This run uses the IHP SG13G2 PDK with a modified .lib file. The gates' delay, capacitance and power values were changed, so the results differ from those of the original IHP SG13G2. The other PDK files (.lef, .gds, wire RC) are unchanged.

## src/rtl/instruction_cache_if.sv

```systemverilog
// Fetch-side (PC/busyWait) and memory-side signals of the instruction cache.
// The slave modport is the cache; the master modport is the pipeline/memory environment.
interface instruction_cache_if;
  logic [31:0]  address;
  logic [31:0]  instruction;
  logic         busyWait;
  logic         mem_read;
  logic [27:0]  mem_address;
  logic [127:0] mem_readdata;
  logic         mem_busywait;

  modport slave (
    input  address, mem_readdata, mem_busywait,
    output instruction, busyWait, mem_read, mem_address
  );

  modport master (
    output address, mem_readdata, mem_busywait,
    input  instruction, busyWait, mem_read, mem_address
  );
endinterface

```

## src/rtl/instruction_cache.sv

```systemverilog
// Direct-mapped read-only instruction cache, 16-byte lines, combinational hit path,
// three-state block refill from instruction memory.
module instruction_cache #(
  parameter int INDEX_BITS = 3
) (
  input logic               CLK,
  input logic               RESET,
  instruction_cache_if.slave bus
);
  localparam int LINES    = 1 << INDEX_BITS;
  localparam int TAG_BITS = 28 - INDEX_BITS;

  typedef enum logic [1:0] {IDLE, MEM_READ, UPDATE} state_t;

  state_t                state;
  logic [LINES-1:0]      valid;
  logic [TAG_BITS-1:0]   tags [LINES];
  logic [127:0]          data [LINES];
  logic [127:0]          fill;
  logic                  mem_read_q;

  logic [1:0]            offset;
  logic [INDEX_BITS-1:0] index;
  logic [TAG_BITS-1:0]   tag;
  logic [127:0]          line;
  logic                  hit;

  assign offset = bus.address[3:2];
  assign index  = bus.address[4 +: INDEX_BITS];
  assign tag    = bus.address[31 -: TAG_BITS];
  assign line   = data[index];
  assign hit    = valid[index] && (tags[index] == tag);

  always_comb begin
    bus.instruction = '0;
    if (hit && !RESET)
      bus.instruction = line[{offset, 5'd0} +: 32];
  end

  assign bus.busyWait    = RESET | (state != IDLE) | !hit;
  // Registered request is masked during reset so an abandoned fill drops mem_read at once.
  assign bus.mem_read    = mem_read_q & ~RESET;
  assign bus.mem_address = bus.address[31:4];

  always_ff @(posedge CLK) begin
    if (RESET) begin
      state      <= IDLE;
      valid      <= '0;
      mem_read_q <= 1'b0;
      fill       <= '0;
    end else begin
      case (state)
        IDLE: begin
          if (!hit) begin
            state      <= MEM_READ;
            mem_read_q <= 1'b1;
          end
        end
        MEM_READ: begin
          if (!bus.mem_busywait) begin
            fill       <= bus.mem_readdata;
            mem_read_q <= 1'b0;
            state      <= UPDATE;
          end
        end
        UPDATE: begin
          data[index]  <= fill;
          tags[index]  <= tag;
          valid[index] <= 1'b1;
          state        <= IDLE;
        end
        default: state <= IDLE;
      endcase
    end
  end
endmodule

```

## src/flat_wrapper.sv

```systemverilog
// flat-port wrapper written by rule: the top's interface ports become plain ports
module instruction_cache_flat 
#(
  parameter int INDEX_BITS = 3
)
  (CLK, RESET, bus_address, bus_mem_readdata, bus_mem_busywait, bus_instruction, bus_busyWait, bus_mem_read, bus_mem_address);
  instruction_cache_if bus_i ();
  input logic CLK;
  input logic RESET;
  input wire logic [$bits(bus_i.address)-1:0] bus_address;
  input wire logic [$bits(bus_i.mem_readdata)-1:0] bus_mem_readdata;
  input wire logic [$bits(bus_i.mem_busywait)-1:0] bus_mem_busywait;
  output wire logic [$bits(bus_i.instruction)-1:0] bus_instruction;
  output wire logic [$bits(bus_i.busyWait)-1:0] bus_busyWait;
  output wire logic [$bits(bus_i.mem_read)-1:0] bus_mem_read;
  output wire logic [$bits(bus_i.mem_address)-1:0] bus_mem_address;
  assign bus_i.address = bus_address;
  assign bus_i.mem_readdata = bus_mem_readdata;
  assign bus_i.mem_busywait = bus_mem_busywait;
  assign bus_instruction = bus_i.instruction;
  assign bus_busyWait = bus_i.busyWait;
  assign bus_mem_read = bus_i.mem_read;
  assign bus_mem_address = bus_i.mem_address;
  instruction_cache #(.INDEX_BITS(INDEX_BITS)) u_core (.CLK(CLK), .RESET(RESET), .bus(bus_i));
endmodule
```

## config.mk

```make
export PLATFORM = ihp-sg13g2
export DESIGN_NAME = instruction_cache_flat
export DESIGN_NICKNAME = d
export VERILOG_FILES = /design/src/rtl/instruction_cache_if.sv /design/src/rtl/instruction_cache.sv /design/src/flat_wrapper.sv
export SDC_FILE = /design/constraint.sdc
export NUM_CORES = 1
export LEC_CHECK = 0
export BUFFER_PORTS_ARGS = -buffer_cell sg13g2_buf_2
export CAP_MARGIN = 30
export CORE_MARGIN = 18
export CORE_UTILIZATION = 60
export CTS_CLUSTER_SIZE = 7
export DETAILED_ROUTE_END_ITERATION = 6
export LIB_FILES = /design/modified/sg13g2_stdcell_typ_1p20V_25C.lib
export PLACE_DENSITY = 0.9
export SYNTH_ARGS = -nofsm -noshare
export SYNTH_HDL_FRONTEND = slang
export SYNTH_SLANG_ARGS = --single-unit
export TNS_END_PERCENT = 50
```

## constraint.sdc

```tcl
create_clock -name CLK -period 1.97 [get_ports CLK]
set_clock_uncertainty 0.15 [all_clocks]
set_input_delay 0.0985 -clock CLK [delete_from_list [all_inputs] [get_ports CLK]]
set_output_delay 0.0985 -clock CLK [all_outputs]
set_load 0.1 [all_outputs]
```

## ihp-sg13g2_excerpts/config.mk

```make
# Some lines of ihp-sg13g2/config.mk
# The design's config.mk overrides what is set with ?=.
export DONT_USE_CELLS += \
sg13g2_lgcp_1 \
sg13g2_sighold \
sg13g2_slgcp_1 \
sg13g2_dfrbp_2
export IO_PLACER_V ?= Metal2
export IO_PLACER_H ?= Metal3
export MIN_ROUTING_LAYER    ?= Metal2
export MAX_ROUTING_LAYER    ?= Metal5
```

## ihp-sg13g2_excerpts/tech.lef

```lef
# Some lines of ihp-sg13g2/lef/sg13g2_tech.lef
LAYER Metal1
  TYPE ROUTING ;
  DIRECTION HORIZONTAL ;
  PITCH 0.42 ;
  WIDTH 0.16 ;
END Metal1
LAYER Metal2
  TYPE ROUTING ;
  DIRECTION VERTICAL ;
  PITCH 0.48 ;
  WIDTH 0.20 ;
END Metal2
LAYER Metal3
  TYPE ROUTING ;
  DIRECTION HORIZONTAL ;
  PITCH 0.42 ;
  WIDTH 0.20 ;
END Metal3
LAYER Metal4
  TYPE ROUTING ;
  DIRECTION VERTICAL ;
  PITCH 0.48 ;
  WIDTH 0.20 ;
END Metal4
LAYER Metal5
  TYPE ROUTING ;
  DIRECTION HORIZONTAL ;
  PITCH 0.42 ;
  WIDTH 0.20 ;
END Metal5
# Some lines of ihp-sg13g2/lef/sg13g2_stdcell.lef
SITE CoreSite
  CLASS CORE ;
  SIZE 0.48 BY 3.78 ;
END CoreSite
```

## ihp-sg13g2_excerpts/setRC.tcl

```tcl
# Some lines of ihp-sg13g2/setRC.tcl
# kohm/um and pF/um, for estimates until the routed wires are extracted.
set_layer_rc -layer Metal2 -resistance 2.53519E-03 -capacitance 1.69121E-04
set_layer_rc -layer Metal3 -resistance 1.54329E-03 -capacitance 1.82832E-04
set_layer_rc -layer Metal4 -resistance 6.31424E-04 -capacitance 1.66454E-04
set_layer_rc -layer Metal5 -resistance 6.84051E-04 -capacitance 8.57431E-05
set_wire_rc -signal -resistance 2.07259E-03 -capacitance 1.73072E-04
set_wire_rc -clock -resistance 2.48603E-03 -capacitance 1.44812E-04
```

## ihp-sg13g2_excerpts/modified/cells.lib

```liberty
/* Modified .lib (not the original IHP SG13G2 values) */
/* Excerpt of the modified library that the flow read. Cells: for some kinds of gate, the type with
   the most instances after synthesis of run 1. It also covers part of the worst setup path after
   layout of run 1. Some of that path's arcs have their delay table, with only the index points near
   the path's slews and loads. Of an arc's conditions, only those that set its delay on the path are
   kept. Further tables are examples, with their first few index points only. Everything else is
   left out. */
/* /design/modified/sg13g2_stdcell_typ_1p20V_25C.lib (modified) */
library (sg13g2_stdcell_typ_1p20V_25C) {
  delay_model : table_lookup;
  capacitive_load_unit (1,pf);
  leakage_power_unit : "1pW";
  time_unit : "1ns";
  voltage_unit : "1V";
  nom_voltage : 1.2;
  power_lut_template (POWER_7x7ds1) {
    variable_1 : input_transition_time;
    variable_2 : total_output_net_capacitance;
  }
  lu_table_template (TIMING_DELAY_7x7ds1) {
    variable_1 : input_net_transition;
    variable_2 : total_output_net_capacitance;
  }
  power_lut_template (passive_POWER_7x1ds1) {
    variable_1 : input_transition_time;
  }
  cell (sg13g2_a221oi_1) {
    area : 14.5152;
    pin (Y) {
      direction : "output";
      function : "!((A1*A2)+(B1*B2)+C1)";
      timing () {
        related_pin : "B2";
        timing_sense : negative_unate;
        timing_type : combinational;
        when : "(A1 * !A2 * B1 * !C1)";
        cell_rise (TIMING_DELAY_7x7ds1) {
          index_1 ("0.0186, 0.0966, 0.174");
          index_2 ("0.001, 0.0234, 0.039");
          values ( \
            "0.12451, 0.356004, 0.515217", \
            "0.15807, 0.391604, 0.551204", \
            "0.182687, 0.422636, 0.582429" \
          );
        }
      }
    }
    pin (A1) {
      direction : "input";
      capacitance : 0.00234357;
    }
    pin (A2) {
      direction : "input";
      capacitance : 0.00237195;
    }
    pin (B1) {
      direction : "input";
      capacitance : 0.00231038;
    }
    pin (B2) {
      direction : "input";
      capacitance : 0.00238627;
    }
    pin (C1) {
      direction : "input";
      capacitance : 0.00225616;
    }
  }
  cell (sg13g2_a22oi_1) {
    area : 10.8486;
    cell_leakage_power : 113.869;
    pin (Y) {
      direction : "output";
      function : "!((A1*A2)+(B1*B2))";
      internal_power () {
        related_pin : "B2";
        rise_power (POWER_7x7ds1) {
          index_1 ("0.0186, 0.0966");
          index_2 ("0.001, 0.0234, 0.039");
          values ( \
            "0.00239442, 0.00262052, 0.00260961", \
            "0.0021494, 0.0024113, 0.0024672" \
          );
        }
      }
    }
    pin (A1) {
      direction : "input";
      capacitance : 0.00245185;
    }
    pin (A2) {
      direction : "input";
      capacitance : 0.0024456;
    }
    pin (B1) {
      direction : "input";
      capacitance : 0.00239992;
    }
    pin (B2) {
      direction : "input";
      capacitance : 0.00238216;
    }
  }
  cell (sg13g2_and2_1) {
    area : 9.072;
    cell_leakage_power : 88.0704;
    pin (X) {
      direction : "output";
      function : "(A*B)";
    }
    pin (A) {
      direction : "input";
      capacitance : 0.00254256;
    }
    pin (B) {
      direction : "input";
      capacitance : 0.00253612;
    }
  }
  cell (sg13g2_and4_1) {
    area : 14.5152;
    pin (X) {
      direction : "output";
      function : "(A*B*C*D)";
      timing () {
        related_pin : "A";
        timing_sense : positive_unate;
        timing_type : combinational;
        cell_rise (TIMING_DELAY_7x7ds1) {
          index_1 ("0.174, 0.3294");
          index_2 ("0.001, 0.0234, 0.039");
          values ( \
            "0.119582, 0.179555, 0.212066", \
            "0.145914, 0.207317, 0.239992" \
          );
        }
      }
    }
    pin (A) {
      direction : "input";
      capacitance : 0.00236977;
    }
    pin (B) {
      direction : "input";
      capacitance : 0.00249579;
    }
    pin (C) {
      direction : "input";
      capacitance : 0.00249119;
    }
    pin (D) {
      direction : "input";
      capacitance : 0.00249915;
    }
  }
  cell (sg13g2_buf_1) {
    area : 7.2576;
    cell_leakage_power : 100.388;
    pin (X) {
      direction : "output";
      function : "A";
    }
    pin (A) {
      direction : "input";
      capacitance : 0.00235393;
    }
  }
  cell (sg13g2_buf_4) {
    area : 14.5152;
    pin (X) {
      direction : "output";
      function : "A";
      timing () {
        related_pin : "A";
        timing_sense : positive_unate;
        timing_type : combinational;
        cell_fall (TIMING_DELAY_7x7ds1) {
          index_1 ("0.0186, 0.0966, 0.174");
          index_2 ("0.001, 0.0936");
          values ( \
            "0.0661913, 0.134245", \
            "0.105836, 0.174958", \
            "0.131997, 0.20333" \
          );
        }
      }
    }
    pin (A) {
      direction : "input";
      capacitance : 0.00385024;
    }
  }
  cell (sg13g2_dfrbpq_1) {
    area : 48.9888;
    cell_leakage_power : 622.83;
    pin (Q) {
      direction : "output";
      function : "IQ";
    }
    pin (CLK) {
      direction : "input";
      capacitance : 0.00274198;
      internal_power () {
        rise_power (passive_POWER_7x1ds1) {
          index_1 ("0.0186, 0.0966");
          values ( \
            "0.0145818, 0.0140719" \
          );
        }
      }
    }
    pin (D) {
      direction : "input";
      capacitance : 0.00140542;
    }
    pin (RESET_B) {
      direction : "input";
      capacitance : 0.00503579;
    }
    ff (IQ,IQN) {
      clear : "RESET_B'";
      clocked_on : "CLK";
      next_state : "D";
    }
  }
  cell (sg13g2_dfrbpq_2) {
    area : 50.8032;
    pin (Q) {
      direction : "output";
      function : "IQ";
      timing () {
        related_pin : "CLK";
        timing_sense : non_unate;
        timing_type : rising_edge;
        cell_fall (TIMING_DELAY_7x7ds1) {
          index_1 ("0.0186, 0.0966");
          index_2 ("0.001, 0.0468");
          values ( \
            "0.15512, 0.213127", \
            "0.190067, 0.248007" \
          );
        }
      }
    }
    pin (CLK) {
      direction : "input";
      capacitance : 0.00275127;
    }
    pin (D) {
      direction : "input";
      capacitance : 0.00140905;
    }
    pin (RESET_B) {
      direction : "input";
      capacitance : 0.00507941;
    }
    ff (IQ,IQN) {
      clear : "RESET_B'";
      clocked_on : "CLK";
      next_state : "D";
    }
  }
  cell (sg13g2_inv_1) {
    area : 5.4432;
    cell_leakage_power : 39.692;
    pin (Y) {
      direction : "output";
      function : "!(A)";
      timing () {
        related_pin : "A";
        timing_sense : negative_unate;
        timing_type : combinational;
        cell_rise (TIMING_DELAY_7x7ds1) {
          index_1 ("0.0186, 0.0966, 0.174");
          index_2 ("0.001, 0.0234, 0.039");
          values ( \
            "0.0166574, 0.0687665, 0.103791", \
            "0.0322651, 0.103177, 0.139597", \
            "0.040062, 0.130434, 0.171102" \
          );
        }
      }
    }
    pin (A) {
      direction : "input";
      capacitance : 0.00260938;
    }
  }
  cell (sg13g2_mux2_1) {
    area : 18.144;
    cell_leakage_power : 211.852;
    pin (X) {
      direction : "output";
      function : "(!S*A0)+(S*A1)";
      timing () {
        related_pin : "A1";
        timing_sense : positive_unate;
        timing_type : combinational;
        cell_fall (TIMING_DELAY_7x7ds1) {
          index_1 ("0.0186, 0.0966");
          index_2 ("0.001, 0.0234");
          values ( \
            "0.0853543, 0.151156", \
            "0.113234, 0.179905" \
          );
        }
      }
      internal_power () {
        related_pin : "S";
        rise_power (POWER_7x7ds1) {
          index_1 ("0.0186, 0.0966");
          index_2 ("0.001, 0.0234");
          values ( \
            "0.0108014, 0.0112543", \
            "0.0106927, 0.0111226" \
          );
        }
      }
    }
    pin (A0) {
      direction : "input";
      capacitance : 0.00228005;
    }
    pin (A1) {
      direction : "input";
      capacitance : 0.00236538;
    }
    pin (S) {
      direction : "input";
      capacitance : 0.00414125;
    }
  }
  cell (sg13g2_nand2_1) {
    area : 7.2576;
    cell_leakage_power : 65.8089;
    pin (Y) {
      direction : "output";
      function : "!(A*B)";
    }
    pin (A) {
      direction : "input";
      capacitance : 0.00207787;
    }
    pin (B) {
      direction : "input";
      capacitance : 0.00214425;
    }
  }
  cell (sg13g2_nand3_1) {
    area : 9.072;
    pin (Y) {
      direction : "output";
      function : "!(A*B*C)";
      timing () {
        related_pin : "B";
        timing_sense : negative_unate;
        timing_type : combinational;
        cell_fall (TIMING_DELAY_7x7ds1) {
          index_1 ("0.0186, 0.0966, 0.174");
          index_2 ("0.001, 0.0234");
          values ( \
            "0.0383867, 0.135823", \
            "0.0570966, 0.160607", \
            "0.0694346, 0.18332" \
          );
        }
      }
    }
    pin (A) {
      direction : "input";
      capacitance : 0.00207343;
    }
    pin (B) {
      direction : "input";
      capacitance : 0.00216683;
    }
    pin (C) {
      direction : "input";
      capacitance : 0.002145;
    }
  }
  cell (sg13g2_nor2_1) {
    area : 7.2576;
    cell_leakage_power : 56.388;
    pin (Y) {
      direction : "output";
      function : "!(A+B)";
    }
    pin (A) {
      direction : "input";
      capacitance : 0.00279743;
    }
    pin (B) {
      direction : "input";
      capacitance : 0.00268554;
    }
  }
  cell (sg13g2_nor2_2) {
    area : 10.8864;
    pin (Y) {
      direction : "output";
      function : "!(A+B)";
      timing () {
        related_pin : "B";
        timing_sense : negative_unate;
        timing_type : combinational;
        cell_rise (TIMING_DELAY_7x7ds1) {
          index_1 ("0.0186, 0.0966");
          index_2 ("0.001, 0.0234, 0.039, 0.0648");
          values ( \
            "0.0332352, 0.106269, 0.155123, 0.235144", \
            "0.0551958, 0.142569, 0.19252, 0.273101" \
          );
        }
      }
    }
    pin (A) {
      direction : "input";
      capacitance : 0.00533905;
    }
    pin (B) {
      direction : "input";
      capacitance : 0.00515597;
    }
  }
  cell (sg13g2_o21ai_1) {
    area : 9.072;
    cell_leakage_power : 144.37;
    pin (Y) {
      direction : "output";
      function : "!((A1+A2)*B1)";
      timing () {
        related_pin : "A1";
        timing_sense : negative_unate;
        timing_type : combinational;
        cell_rise (TIMING_DELAY_7x7ds1) {
          index_1 ("0.0186, 0.0966");
          index_2 ("0.001, 0.0234");
          values ( \
            "0.0568153, 0.190083", \
            "0.0810461, 0.217627" \
          );
        }
      }
    }
    pin (A1) {
      direction : "input";
      capacitance : 0.00340527;
    }
    pin (A2) {
      direction : "input";
      capacitance : 0.00337401;
    }
    pin (B1) {
      direction : "input";
      capacitance : 0.00324173;
    }
  }
  cell (sg13g2_or2_1) {
    area : 9.072;
    cell_leakage_power : 120.64;
    pin (X) {
      direction : "output";
      function : "(A+B)";
      timing () {
        related_pin : "A";
        timing_sense : positive_unate;
        timing_type : combinational;
        cell_rise (TIMING_DELAY_7x7ds1) {
          index_1 ("0.0186, 0.0966");
          index_2 ("0.001, 0.0234, 0.039");
          values ( \
            "0.055803, 0.121118, 0.164116", \
            "0.0925951, 0.158428, 0.201479" \
          );
        }
      }
    }
    pin (A) {
      direction : "input";
      capacitance : 0.00227125;
    }
    pin (B) {
      direction : "input";
      capacitance : 0.00211335;
    }
  }
  cell (sg13g2_tiehi) {
    area : 7.2576;
    cell_leakage_power : 51.6788;
    pin (L_HI) {
      direction : "output";
      function : "1";
    }
  }
  cell (sg13g2_xnor2_1) {
    area : 14.5152;
    cell_leakage_power : 169.447;
    pin (Y) {
      direction : "output";
      function : "!(A^B)";
      timing () {
        related_pin : "A";
        timing_sense : non_unate;
        timing_type : combinational;
        cell_rise (TIMING_DELAY_7x7ds1) {
          index_1 ("0.0186, 0.0966");
          index_2 ("0.001, 0.0234, 0.039");
          values ( \
            "0.0342695, 0.117441, 0.174099", \
            "0.0516208, 0.137707, 0.194594" \
          );
        }
      }
    }
    pin (A) {
      direction : "input";
      capacitance : 0.00579044;
    }
    pin (B) {
      direction : "input";
      capacitance : 0.00524096;
    }
  }
}
```

Results with the modified .lib:
## After elaboration in Yosys (flattened, before gate mapping)

Memories as Yosys holds them, arrays and structs flattened.
Index checks and enable logic that the tools add are counted.

| word-level totals | value |
|---|---|
| memories | 2 |
| RAM bits | 1,224 |
| word-level logic and storage cells | 45 |
| register bits after elaboration | 139 |
| input bits | 163 |
| output and inout bits | 62 |

Memory list:

| name | words | width | rd ports | clocked after memory_dff | wr ports | RTL line | source |
|---|---|---|---|---|---|---|---|
| u_core.data | 8 | 128 | 1 | 0 | 1 | instruction_cache.sv:18 | `logic [127:0] data [LINES];` |
| u_core.tags | 8 | 25 | 1 | 0 | 1 | instruction_cache.sv:17 | `logic [TAG_BITS-1:0] tags [LINES];` |

| cells by class | value |
|---|---|
| equality and inequality tests | 5 |
| bitwise logic cells | 6 |
| magnitude comparators | 2 |
| multiplexer cells | 14 |
| shift operators | 1 |
| reduce and logical (&&, ||, !) cells | 11 |

Operators with widths:

| kind | number |
|---|---|
| 128-bit by 8-bit indexed part select with 32-bit output | 1 |
| 32-bit two-way mux | 1 |
| 25-bit == test | 1 |
| 8-bit OR | 1 |
| 1-bit two-way mux | 7 |
| 3-bit by 4-bit < comparator with 1-bit output, second input constant | 1 |
| 2-bit two-way mux | 2 |
| 2-bit inequality test, second input constant | 2 |
| 2-bit case mux with 2 select lines | 1 |
| 2-bit AND reduction | 2 |
| 2-bit nonzero test | 2 |
| 1-bit binary-select mux with 3-bit select | 1 |
| 1-bit demux with 3-bit select | 1 |
| 3-bit by 1-bit >= comparator with 1-bit output, second input constant | 1 |
| 1-bit logical AND | 3 |
| 3-bit AND reduction | 1 |
| 2-bit by 1-bit == test with 1-bit output, second input constant | 1 |
| 2-bit == test, second input constant | 1 |
| 1-bit logical NOT | 2 |
| 2-bit logical NOT | 1 |
| 1-bit inverter | 2 |
| 1-bit OR | 2 |
| 1-bit case mux with 2 select lines | 1 |
| 1-bit bitwise AND | 1 |

## Depth between registers and ports, before layout

Gate-level depths: netlist of run 1.

| depth | value |
|---|---|
| word-level depth | 5 |
| gate-level depth with buffers | 14 |

## Worst setup path before layout of run 1

Ideal clock, no wire load.

| timing | value |
|---|---|
| path kind | input -> output |
| from | in bus_address[5] |
| to | out bus_instruction[0] |
| stages on the path | 12 |
| slack | -0.233 ns |
| required time | 1.722 ns |
| arrival | 1.955 ns |
| buffers on the path | 4 |
| cell sequence | buf_8 buf_16 buf_16 mux2_1 mux4_1 xnor2_1 nand4_1 nor4_1 and4_1 nand3_1 buf_8 a21oi_1 |

| on the way | value |
|---|---|
| word-level cells in the longest chain between the ends | 5 |

RTL lines:

| item | RTL line | source |
|---|---|---|
| start, declared | flat_wrapper.sv:10 | `input wire logic [$bits(bus_i.address)-1:0] bus_address;` |
| parallel branches: the longest is 4 deep, another holds memory read 8 x 128 bit | - |  |
| 32-bit two-way mux (*) | instruction_cache.sv:36 | `if (hit && !RESET)` |
| end, declared | flat_wrapper.sv:13 | `output wire logic [$bits(bus_i.instruction)-1:0] bus_instruction;` |

Every way passes the cells marked *. The select of a mux whose other input is x is not followed.

## Final worst setup path of run 1

| timing | value |
|---|---|
| from | mem u_core.tags[6][0] (netlist name) |
| to | out bus_instruction[10] |

| on the way | value |
|---|---|
| word-level cells in the longest chain between the ends | 5 |

RTL lines:

| item | RTL line | source |
|---|---|---|
| start, declared | instruction_cache.sv:17 |  |
| memory read 8 x 25 bit | - |  |
| 25-bit == test | instruction_cache.sv:32 | `assign hit = valid[index] && (tags[index] == tag);` |
| 1-bit logical AND | instruction_cache.sv:32 |  |
| 1-bit logical AND | instruction_cache.sv:36 |  |
| 32-bit two-way mux | instruction_cache.sv:36 |  |

Every way passes these cells.

## Cells and area after synthesis of run 1, for the excerpt's cell types

Instances and area:

| library cell | number | total area (um^2) |
|---|---|---|
| mux2_1 | 1,438 | 26,091.1 |
| dfrbpq_1 | 1,363 | 66,771.7 |
| a22oi_1 | 329 | 3,569.2 |
| buf_1 | 322 | 2,336.9 |
| nand2_1 | 277 | 2,010.4 |
| buf_4 | 54 | 783.8 |
| a221oi_1 | 53 | 769.3 |
| or2_1 | 52 | 471.7 |
| o21ai_1 | 50 | 453.6 |
| nor2_1 | 49 | 355.6 |
| nand3_1 | 40 | 362.9 |
| and2_1 | 30 | 272.2 |
| xnor2_1 | 11 | 159.7 |
| and4_1 | 9 | 130.6 |
| nor2_2 | 8 | 87.1 |
| inv_1 | 8 | 43.5 |
| tiehi | 1 | 7.3 |
| other types (20) | 710 | 8,796.2 |
| all cells | 4,804 | 113,472.8 |

## Cell delays on the worst setup path of the routed design of run 1

Extracted parasitics: loads include the wires, and delays are computed at the effective capacitance, not at the whole load.

| start of the path | value |
|---|---|
| path kind | register -> output |
| launch clock arrival | 0.4590 ns |

Arcs:

| library cell | timing arc | edge in and out | input wire delay (ns) | input slew (ns) | load capacitance (pF) | arc delay (ns) | output arrival (ns) |
|---|---|---|---|---|---|---|---|
| dfrbpq_2 | CLK -> Q | rise -> fall | 0.0000 | 0.0261 | 0.0133 | 0.1740 | 0.6330 |
| mux2_1 | A1 -> X | fall -> fall | 0.0003 | 0.0312 | 0.0082 | 0.1111 | 0.7443 |
| a221oi_1 | B2 -> Y | fall -> rise | 0.0001 | 0.0426 | 0.0144 | 0.2742 | 1.0186 |
| a21o_1 | B1 -> X | rise -> rise | 0.0003 | 0.2768 | 0.0239 | 0.2348 | 1.2537 |
| a21oi_2 | A1 -> Y | rise -> fall | 0.0005 | 0.1236 | 0.0174 | 0.1301 | 1.3842 |
| nor4_2 | B -> Y | fall -> rise | 0.0004 | 0.1185 | 0.0151 | 0.2374 | 1.6221 |
| and4_1 | A -> X | rise -> rise | 0.0002 | 0.2039 | 0.0151 | 0.1624 | 1.7848 |
| nand3_1 | B -> Y | rise -> fall | 0.0003 | 0.0615 | 0.0166 | 0.1187 | 1.9038 |
| buf_8 | A -> X | fall -> fall | 0.0003 | 0.1164 | 0.1579 | 0.1575 | 2.0616 |
| buf_4 | A -> X | fall -> fall | 0.0067 | 0.0877 | 0.0640 | 0.1464 | 2.2148 |
| buf_1 | A -> X | fall -> fall | 0.0029 | 0.0683 | 0.0144 | 0.1136 | 2.3313 |
| nor2_2 | B -> Y | fall -> rise | 0.0001 | 0.0570 | 0.0240 | 0.1256 | 2.4570 |
| buf_16 | A -> X | rise -> rise | 0.0005 | 0.1272 | 0.1035 | 0.1307 | 2.5882 |

| end of the path | value |
|---|---|
| arrival | 2.5901 ns |
| required time | 1.7215 ns |
| slack | -0.8686 ns |

Results with the modified .lib:
==> flow_metrics.env, run 1 <==
export IMPL_status="finished with violations"
export IMPL_violations="max-fanout violations, negative setup slack"
export IMPL_antenna_found_initial=0
export IMPL_hold_violations=0
export IMPL_period_share_pct=144
export IMPL_setup_tns_ns=-27.12
export IMPL_die_area_mm2=0.222
export IMPL_ios=225
export IMPL_grt_pass1_vias=52700
export IMPL_die_w_um=471
export IMPL_slew_headroom_pct=81.4
export IMPL_wl_per_cell_um=50.6
export IMPL_fmax_mhz=352
export IMPL_syn_area_mm2=0.113
export IMPL_critPathTopFamily="simple AND/OR/NAND/NOR gates"
export IMPL_end_kind="primary output"
export IMPL_hold_path_class="input port to register"
export IMPL_cts_max_level=5
export IMPL_remaining_drc_errors=0
export IMPL_core_mm2=0.187
export IMPL_placed_cells=6745
export IMPL_gp_congestion=0.499
export IMPL_power_per_cell_area_mw_per_mm2=592
export IMPL_avgSynthCellArea_um2=23.6
export IMPL_hpwl_mm=198
export IMPL_period_minus_slack_ns=2.84
export IMPL_max_slew_worst_pin_slew_ns=0.465
export IMPL_via_count=55900
export IMPL_final_nets=7448
export IMPL_grt_pass1_wl_mm=490
export IMPL_rows=114
export IMPL_finalSetupViolCount=74
export IMPL_peakVddDrop_mv=12.6
export IMPL_cts_tree="done"
export IMPL_metal3_usage_pct=26.3
export IMPL_grt_busiest_layer="Metal2"
export IMPL_fin_cells=7293
export IMPL_drive_gt1_share_pct=12.2
export IMPL_mostFrequentLayoutCells="mux2_1 (1438), tiehi (1363), dfrbpq_1 (1361), buf_1 (551), buf_2 (345)"
export IMPL_synth_seq_area_share_pct=58.8
export IMPL_numPortBuffers=222
export IMPL_ant_nets=0
export IMPL_cpMaxStageDelayCell="a221oi_1"
export IMPL_synth_seq_cells=1363
export IMPL_grt_overflow_total=0
export IMPL_required_ns=1.72
export IMPL_worstPathArrival_ns=2.59
export IMPL_clock_sinks=1363
export IMPL_wl_mm=369
export IMPL_clkTransAtPathRegs_ns=0.03
export IMPL_area_growth_pct=29.9
export IMPL_ys_warn_count=1
export IMPL_avgViaCountPerCell=7.67
export IMPL_p_leak_uw=3.79
export IMPL_grt_max_degree=17
export IMPL_critical_path_class="register to primary output"
export IMPL_drv_cap=0
export IMPL_ys_types=37
export IMPL_clock_latency_ns=0.48
export IMPL_numCtsBuffers=244
export IMPL_cp_slowest_stage_delay_ns=0.27
export IMPL_crit_chain="mux2_1, a221oi_1, a21o_1, a21oi_2, nor4_2, and4_1, nand3_1, buf_8, buf_4, buf_1, nor2_2, buf_16"
export IMPL_grtUsagemetal2_pct=49.0
export IMPL_globalRouteTotalUtil_pct=19.7
export IMPL_dr_pass1_iters=6
export IMPL_timing_final_ws_setup_ns=-0.869
export IMPL_crit_fanout=8
export IMPL_globalRoutemetal4Util_pct=6.52
export IMPL_num_tap_cells=0
export IMPL_dr_first_iter_drc_count=7276
export IMPL_syn_inst=4804
export IMPL_fin_util_pct=78.8
export IMPL_layout_commonest_cell="mux2_1"
export IMPL_rsz0062_at_grt="true"
export IMPL_clockBufferDepth=4
export IMPL_register_area_mm2=0.0668
export IMPL_finalMaxSlewViolations=0
export IMPL_num_fill_cells=5336
export IMPL_synth_flop_cell="dfrbpq_1"
export IMPL_crit_path_start_kind="register"
export IMPL_die_h_um=471
export IMPL_drv_fanout=2
export IMPL_root_buffer="buf_16"
export IMPL_multi_input_area_mm2=0.0413
export IMPL_initial_core_util_pct=60.6
export IMPL_cp_buffers_inverters=4
## registers in the layout, summed over array words and instances (netlist names)
| name | cells |
|---|---|
| u_core.valid | 8 |
| u_core.tags | 200 |
| u_core.state | 2 |
| u_core.fill | 128 |
| u_core.data | 1024 |
| u_core.mem_read_q | 1 |
## metrics by stage
step           area [um^2]  worst slack, ns  hold WS [ns]  power, uW
3_5_place_dp        131000           -0.611         0.115      54600
2_1_floorplan       123000           -0.233        0.0460      53400
5_1_grt             147000            -1.00       0.00708      88000
6_report            147000           -0.869        0.0803      87400
3_3_place_gp        131000           -0.582         0.108      54500
4_1_cts             147000           -0.738      0.000486      85700
## cell usage after synthesis (42+ instances only)
library cell  instances  area, um^2
nand4_1              72         784
o21ai_1              50         454
nor2_1               49         356
or2_1                52         472
a21oi_1             252        2290
mux4_1               42        1600
dfrbpq_1           1363       66800
nand2_1             277        2010
mux2_1             1438       26100
a221oi_1             53         769
buf_4                54         784
a22oi_1             329        3570
buf_2               156        1420
buf_1               322        2340
## worst reg2reg max path, stage delays in order (launching register included)
cell,delay (ns)
dfrbpq_1,0.19
mux2_1,0.11
mux4_1,0.18
xnor2_1,0.10
nand4_1,0.14
nor4_2,0.21
buf_2,0.15
dlygate4sd3_1,0.41
nand4_1,0.12
o21ai_1,0.13
a21oi_1,0.12
## path summary, 6_finish.rpt
path,end,cells past startpoint,slack (ns),start
worst max register to register,u_core.state[0],10,-0.17,u_core.tags[1][23]
worst max-delay path,bus_instruction[10],12,-0.87,u_core.tags[6][0]
worst min register to register,u_core.fill[22],2,0.12,u_core.fill[22]
worst min-delay path,u_core.fill[31],4,0.08,bus_mem_readdata[31]
## kinds of logic after synthesis
group / after synthesis / share of synthesized area (%)
multiplexers: 1480 / 24.4
AND/OR/NAND/NOR: 644 / 4.96
XOR/XNOR: 22 / 0.281
flip-flops: 1363 / 58.8
buffers and inverters: 570 / 4.78
other: 1 / 0.00640
AO/OA/AOI/OAI: 724 / 6.72
## timing repair
action	CTS	global route
setup endpoints to repair	34	43
hold buffers	284	1
hold endpoints to repair	331	1
pin swaps	8	5
setup buffers	5	4
resized for setup	10	11
## metal layers
| metal | routed length [um] | vias to the layer above |
|---|---|---|
| Metal1 | - | 22100 |
| Metal2 | 164000 | 27100 |
| Metal3 | 135000 | 6477 |
| Metal4 | 68100 | 229 |
| Metal5 | 1940 | - |
## where the power goes
part | switching (uW) | internal, uW
Combinational | 2270 | 1750
Clock | 10000 | 22100
Sequential | 372 | 50900
Total | 12700 | 74700
## final cells by class
class / instances / area share [%]
flip-flops and latches: 1363 / 45.3
multi-input cells: 2870 / 28.0
repair buffers: 1433 / 12.3
clock buffers: 247 / 7.60
tie cells: 1363 / 6.71
inverters: 10 / 0.0394
diodes: 6 / 0.0221
clock inverters: 1 / 0.00492
No activity file was read; power rests on OpenSTA's default activity.
==> inputs of run 2 (changes only) <==
--- a/config.mk
+++ b/config.mk
@@ -5,6 +5,7 @@
 export SDC_FILE = /design/constraint.sdc
 export NUM_CORES = 1
 export LEC_CHECK = 0
+export ABC_AREA = 1
 export BUFFER_PORTS_ARGS = -buffer_cell sg13g2_buf_2
 export CAP_MARGIN = 30
 export CORE_MARGIN = 18
Results with the modified .lib:
==> run 2 against run 1 <==
The flow still finishes with violations (max-fanout violations, negative setup slack). Setup slack gained 0.61 ns. Register-to-register slack gained 0.31 ns. Non-clock buffer count grew 42. Synthesized cell count grew 50%. Combinational power grew 4%. Count of clock-buffer cells in the layout is the same. Critical path type is now input port to primary output. Largest cell class unchanged.
==> flow_metrics.env, run 2 <==
export IMPL_min_path_cells=2
export IMPL_power_per_cell_area_mw_per_mm2=593
export IMPL_area_growth_pct=27.9
export IMPL_via_count=68900
export IMPL_reg2reg_to="u_core.data[6][63]"
export IMPL_slew_headroom_pct=83.3
export IMPL_critical_path_class="input port to primary output"
export IMPL_avgSynthCellArea_um2=16.3
export IMPL_root_buffer="buf_16"
export IMPL_clockBufferDepth=4
export IMPL_globalRouteTotalUtil_pct=19.8
export IMPL_stdcell_area_mm2=0.149
export IMPL_synth_area_leaders="dfrbpq_1 (57%), nand2_1 (16%), o21ai_1 (11%)"
export IMPL_num_fill_cells=6419
export IMPL_cts_max_level=5
export IMPL_critPathTopFamily="buffers and inverters"
export IMPL_largest_reg_flops=1024
export IMPL_min_to="u_core.tags[1][3]"
export IMPL_numCtsBuffers=244
export IMPL_synth_seq_area_share_pct=57.2
export IMPL_antenna_found_initial=1
export IMPL_register_area_mm2=0.0668
export IMPL_die_w_um=477
export IMPL_fmax_mhz=449
export IMPL_grt_overflow_total=0
export IMPL_hold_path_class="register to register"
export IMPL_ys_warn_count=1
export IMPL_initial_core_util_pct=60.5
export IMPL_synth_flop_cell="dfrbpq_1"
export IMPL_status="finished with violations"
export IMPL_mostFrequentLayoutCells="nand2_1 (2530), o21ai_1 (1399), tiehi (1363), dfrbpq_1 (1339), buf_1 (587)"
export IMPL_finalMaxSlewViolations=0
export IMPL_synthTopCellsByCount="nand2_1 (2571), o21ai_1 (1399), dfrbpq_1 (1363)"
export IMPL_end_kind="primary output"
export IMPL_crit_path_start_kind="input port"
export IMPL_period_share_pct=113
export IMPL_syn_area_mm2=0.117
export IMPL_period_minus_slack_ns=2.23
export IMPL_peakVddDrop_mv=21.1
export IMPL_rows=116
export IMPL_yosys_cell_count_top_type="nand2_1"
export IMPL_drv_cap=0
export IMPL_finalSetupViolCount=33
export IMPL_rsz0062_at_grt="true"
export IMPL_clock_sinks=1363
export IMPL_crit_fanout=8
export IMPL_required_ns=1.72
export IMPL_post_synth_top_area_cell="dfrbpq_1"
export IMPL_grt_max_degree=17
export IMPL_pre_cts_ws_ns=-0.442
export IMPL_clock_latency_ns=0.48
export IMPL_hpwl_mm=207
export IMPL_ant_nets=0
export IMPL_gp_congestion=0.555
export IMPL_largestRegisters="u_core.data: 1024 flops, u_core.tags: 200 flops, u_core.fill: 128 flops"
export IMPL_hold_violations=0
export IMPL_wl_mm=378
export IMPL_die_h_um=477
export IMPL_min_from="u_core.tags[1][3]"
export IMPL_core_mm2=0.193
export IMPL_dpl_cell_area_mm2=0.135
export IMPL_syn_inst=7185
export IMPL_violations="max-fanout violations, negative setup slack"
export IMPL_ys_types=27
export IMPL_dr_pass1_iters=6
export IMPL_numPortBuffers=222
export IMPL_avgViaCountPerCell=7.08
export IMPL_num_tap_cells=0
export IMPL_multi_input_area_mm2=0.0405
export IMPL_max_slew_worst_pin_slew_ns=0.419
export IMPL_reg2reg_from="u_core.state[0]"
export IMPL_drv_fanout=2
export IMPL_drive_gt1_share_pct=11.9
export IMPL_timing_final_ws_setup_ns=-0.256
export IMPL_clkTransAtPathRegs_ns=0.02
export IMPL_crit_chain="buf_4, buf_4, buf_4, buf_4, buf_4, nand4_1, nand2_1, nor2_2, nand3_1, nand2_2, nor2_2, nand3b_1, nor2_2, buf_8, buf_16, buf_16, nand4_1, inv_2, buf_16"
export IMPL_cp_slowest_stage_delay_ns=0.17
export IMPL_grt_pass1_vias=63400
export IMPL_cts_tree="done"
export IMPL_die_area_mm2=0.228
export IMPL_cp_buffers_inverters=10
export IMPL_rrSetupSlack_ns=0.14
export IMPL_dr_first_iter_drc_count=8795
export IMPL_worstPathArrival_ns=1.98
export IMPL_regMostFlops="u_core.data"
export IMPL_r2r_cells=9
export IMPL_wl_per_cell_um=38.8
export IMPL_layout_commonest_cell="nand2_1"
export IMPL_grt_pass1_wl_mm=521
export IMPL_ios=225
export IMPL_synth_top_area_share_pct=57.2
export IMPL_cpMostUsedCell="buf_4"
export IMPL_p_leak_uw=3.94
export IMPL_remaining_drc_errors=0
export IMPL_cpMaxStageDelayCell="buf_8"
export IMPL_synth_seq_cells=1363
export IMPL_final_nets=9890
## run 2: routing by layer
| metal | wire length, um | global-route usage [%] | vias up |
|---|---|---|---|
| Metal1 | - | - | 28300 |
| Metal2 | 158000 | 48.4 | 31800 |
| Metal3 | 135000 | 25.7 | 8442 |
| Metal4 | 81900 | 8.03 | 311 |
| Metal5 | 2190 | 0.0768 | - |
## run 2: how the worst max path moves through the flow
stage                      start                   to  slack [ns]  cells past startpoint
2_1_floorplan     bus_address[6]         bus_busyWait        0.24                     18
3_3_place_gp      bus_address[5]  bus_instruction[12]       -0.11                     20
3_5_place_dp      bus_address[4]  bus_instruction[13]       -0.44                     19
4_1_cts        u_core.tags[4][2]  bus_instruction[19]       -0.25                     17
5_1_grt        u_core.tags[7][7]  bus_instruction[14]       -0.37                     17
6_report          bus_address[4]  bus_instruction[13]       -0.26                     19
## run 2: logic make-up (layout without fill, tap and decap cells)
group	Yosys count	after routing	share of synthesized area (%)
buf+inv	975	2157	8.38
simple gates	3316	3316	22.2
flops	1363	1363	57.2
xor+xnor	3	3	0.0373
other cells	1	1365	0.00621
compound gates	1527	1527	12.3
## run 2: stage by stage
stage / utilization, % / power (uW) / setup TNS [ns] / std cells / hold WS [ns]
final: 77.3 / 88600 / -6.16 / 9731 / 0.0976
after detailed placement: 69.8 / 56000 / -13.11 / 9311 / 0.0902
after floorplan: - / 54500 / 0 / 8547 / 0.0305
after global routing: 77.3 / 89500 / -9.97 / 9730 / 0.0106
after CTS: 77.2 / 87300 / -6.20 / 9719 / 0.0335
after global placement: 69.8 / 55800 / -1.94 / 9305 / 0.0868
## run 2: power breakdown
part           internal, uW  total, uW  switching [uW]
clock                 22100      32000            9950
combinational          1320       4180            2860
sequential            51900      52400             502
total                 75300      88600           13300
## run 2: final cells by class
class	count	area share (%)
Antenna cell	2	0.00728
Inverter	434	1.72
Clock inverter	1	0.00486
Tie cell	1363	6.62
Clock buffer	247	7.50
Sequential cell	1363	44.7
Multi-Input combinational cell	4846	27.1
Timing Repair Buffer	1475	12.4
## run 2: worst register-to-register path: cells and delay by family, from the launching register on
kind	cells	stage delay [ns]
compound gates	1	0.18
buf+inv	6	0.93
flops	1	0.17
simple gates	2	0.24
## run 2: what timing repair did
action                                  CTS  global route
hold endpoints to repair                338             0
setup buffers                             4            10
endpoints found under the setup margin   33            33
pin swaps                                40            44
hold buffers                            156             0
gates resized for setup                 105            48
==> inputs of run 3 (changes only) <==
==> constraint.sdc (replaced) <==
create_clock -name CLK -period 1.97 [get_ports CLK]
set_clock_uncertainty 0.15 [all_clocks]
set_input_delay 0.2955 -clock CLK [delete_from_list [all_inputs] [get_ports CLK]]
set_output_delay 0.2955 -clock CLK [all_outputs]
set_load 0.1 [all_outputs]
Results with the modified .lib:
==> run 3 against run 2 <==
The run still ends with max-fanout violations, negative setup slack unresolved. Maximum frequency is 10% lower. Design area increased by 1.1%. Register-to-register slack improved by 0.06 ns. Critical endpoint is now bus_instruction[17]. Clock power hardly changed.
==> flow_metrics.env, run 3 (synthesis gave the netlist of run 2 again) <==
export IMPL_finalSetupViolCount=33
export IMPL_cp_startpoint="bus_address[6]"
export IMPL_wl_mm=398
export IMPL_fmax_mhz=403
export IMPL_clock_latency_ns=0.48
export IMPL_ant_nets=0
export IMPL_mostFrequentLayoutCells="nand2_1 (2550), o21ai_1 (1399), tiehi (1363), dfrbpq_1 (1353), buf_1 (521)"
export IMPL_hold_path_class="input port to register"
export IMPL_grt_pass1_vias=65500
export IMPL_power_per_cell_area_mw_per_mm2=589
export IMPL_max_slew_worst_pin_slew_ns=0.399
export IMPL_cts_tree="done"
export IMPL_critical_path_class="input port to primary output"
export IMPL_initial_core_util_pct=60.5
export IMPL_final_nets=9921
export IMPL_ios=225
export IMPL_status="finished with violations"
export IMPL_largest_reg_flops=1024
export IMPL_numPortBuffers=222
export IMPL_num_fill_cells=6129
export IMPL_crit_path_start_kind="input port"
export IMPL_clockBufferDepth=4
export IMPL_die_w_um=477
export IMPL_diodes=0
export IMPL_layout_commonest_cell="nand2_1"
export IMPL_hold_violations=0
export IMPL_remaining_drc_errors=0
export IMPL_wl_per_cell_um=40.7
export IMPL_timing_final_ws_setup_ns=-0.510
export IMPL_num_tap_cells=0
export IMPL_numCtsBuffers=244
export IMPL_hpwl_mm=211
export IMPL_dr_first_iter_drc_count=9465
export IMPL_pre_cts_ws_ns=-0.615
export IMPL_grt_overflow_total=0
export IMPL_hold_slack_ns=0.0912
export IMPL_antenna_found_initial=0
export IMPL_root_buffer="buf_16"
export IMPL_reg2reg_from="u_core.state[0]"
export IMPL_core_mm2=0.193
export IMPL_required_ns=1.52
export IMPL_p_leak_uw=3.92
export IMPL_grt_max_degree=17
export IMPL_clock_sinks=1363
export IMPL_wl_metal2_mm=161
export IMPL_period_share_pct=126
export IMPL_die_area_mm2=0.228
export IMPL_routed_wl_metal4_mm=93.3
export IMPL_avgViaCountPerCell=7.25
export IMPL_dr_wl_metal3_mm=140
export IMPL_min_from="bus_address[17]"
export IMPL_cts_max_level=5
export IMPL_regMostFlops="u_core.data"
export IMPL_peakVddDrop_mv=16.6
export IMPL_grt_pass1_wl_mm=554
export IMPL_dr_pass1_iters=5
export IMPL_drv_cap=0
export IMPL_worstPathArrival_ns=2.03
export IMPL_period_minus_slack_ns=2.48
export IMPL_gp_congestion=0.525
export IMPL_slew_headroom_pct=84.1
export IMPL_p_total_uw=88900
export IMPL_top_layer_used="Metal5"
export IMPL_die_h_um=477
export IMPL_area_growth_pct=29.3
export IMPL_crit_fanout=8
export IMPL_drive_gt1_share_pct=12.7
export IMPL_end_kind="primary output"
export IMPL_violations="max-fanout violations, negative setup slack"
export IMPL_globalRouteTotalUtil_pct=21.2
export IMPL_clkTransAtPathRegs_ns=0.03
export IMPL_largestRegisters="u_core.data: 1024 flops, u_core.tags: 200 flops, u_core.fill: 128 flops"
export IMPL_rsz0062_at_grt="true"
export IMPL_finalMaxSlewViolations=0
export IMPL_drv_fanout=1
export IMPL_via_count=70800
export IMPL_rows=116
## run 3: timing repair
item | 4_1_cts | 5_1_grt
hold buffers | 137 | 0
pin swaps | 73 | 17
gates resized for setup | 149 | 22
endpoints found under the setup margin | 33 | 33
setup buffers | 17 | 4
hold endpoints to repair | 164 | 0
## run 3: layout make-up
| type | instances | area (um^2) | share of cell area, % |
|---|---|---|---|
| inverter | 434 | 2570 | 1.70 |
| multi-input combinational | 4846 | 40400 | 26.8 |
| sequential | 1363 | 66800 | 44.2 |
| clock inverter | 1 | 7.26 | 0.00481 |
| tie | 1363 | 9890 | 6.55 |
| timing repair buffer | 1506 | 20200 | 13.3 |
| clock buffer | 247 | 11200 | 7.42 |
## run 3: metrics by stage
step                      std cells  TNS [ns]  utilization [%]  area (um^2)
final                          9760    -13.23             78.2       151000
after global routing           9760    -16.21             78.2       151000
after CTS                      9757    -10.75             78.1       151000
after detailed placement       9355    -85.46             70.7       137000
after global placement         9345    -60.38             70.7       137000
after floorplan                8547    -0.133                -       127000
## run 3: final timing paths
path	end	slack, ns	depth (start not counted)
setup reg to reg	u_core.data[7][63]	0.20	10
setup / recovery	bus_instruction[17]	-0.51	17
hold / removal	u_core.tags[5][10]	0.09	4
hold reg to reg	u_core.tags[3][13]	0.10	2
## run 3: critical path: stages
cell and delay, ns:
buf_4 0.10, inv_8 0.03, nand3_1 0.13, inv_4 0.13, buf_16 0.13, buf_8 0.10
buf_1 0.14, nand2_1 0.10, nand3_1 0.05, nor2_1 0.04, nand4_1 0.06, nand3_1 0.16
nand2_1 0.09, nand4_1 0.17, buf_4 0.15, inv_4 0.03, buf_16 0.09
## run 3: report_power, final
| part | internal, uW | switching [uW] |
|---|---|---|
| Sequential | 51900 | 523 |
| Combinational | 1390 | 2940 |
| Clock | 22100 | 10100 |
| Total | 75400 | 13500 |
## run 3: per-layer routing
layer / vias to the layer above / GRT usage, %
Metal5: - / 0.261
Metal4: 493 / 10.3
Metal3: 9242 / 26.9
Metal2: 32700 / 50.9
Metal1: 28400 / -
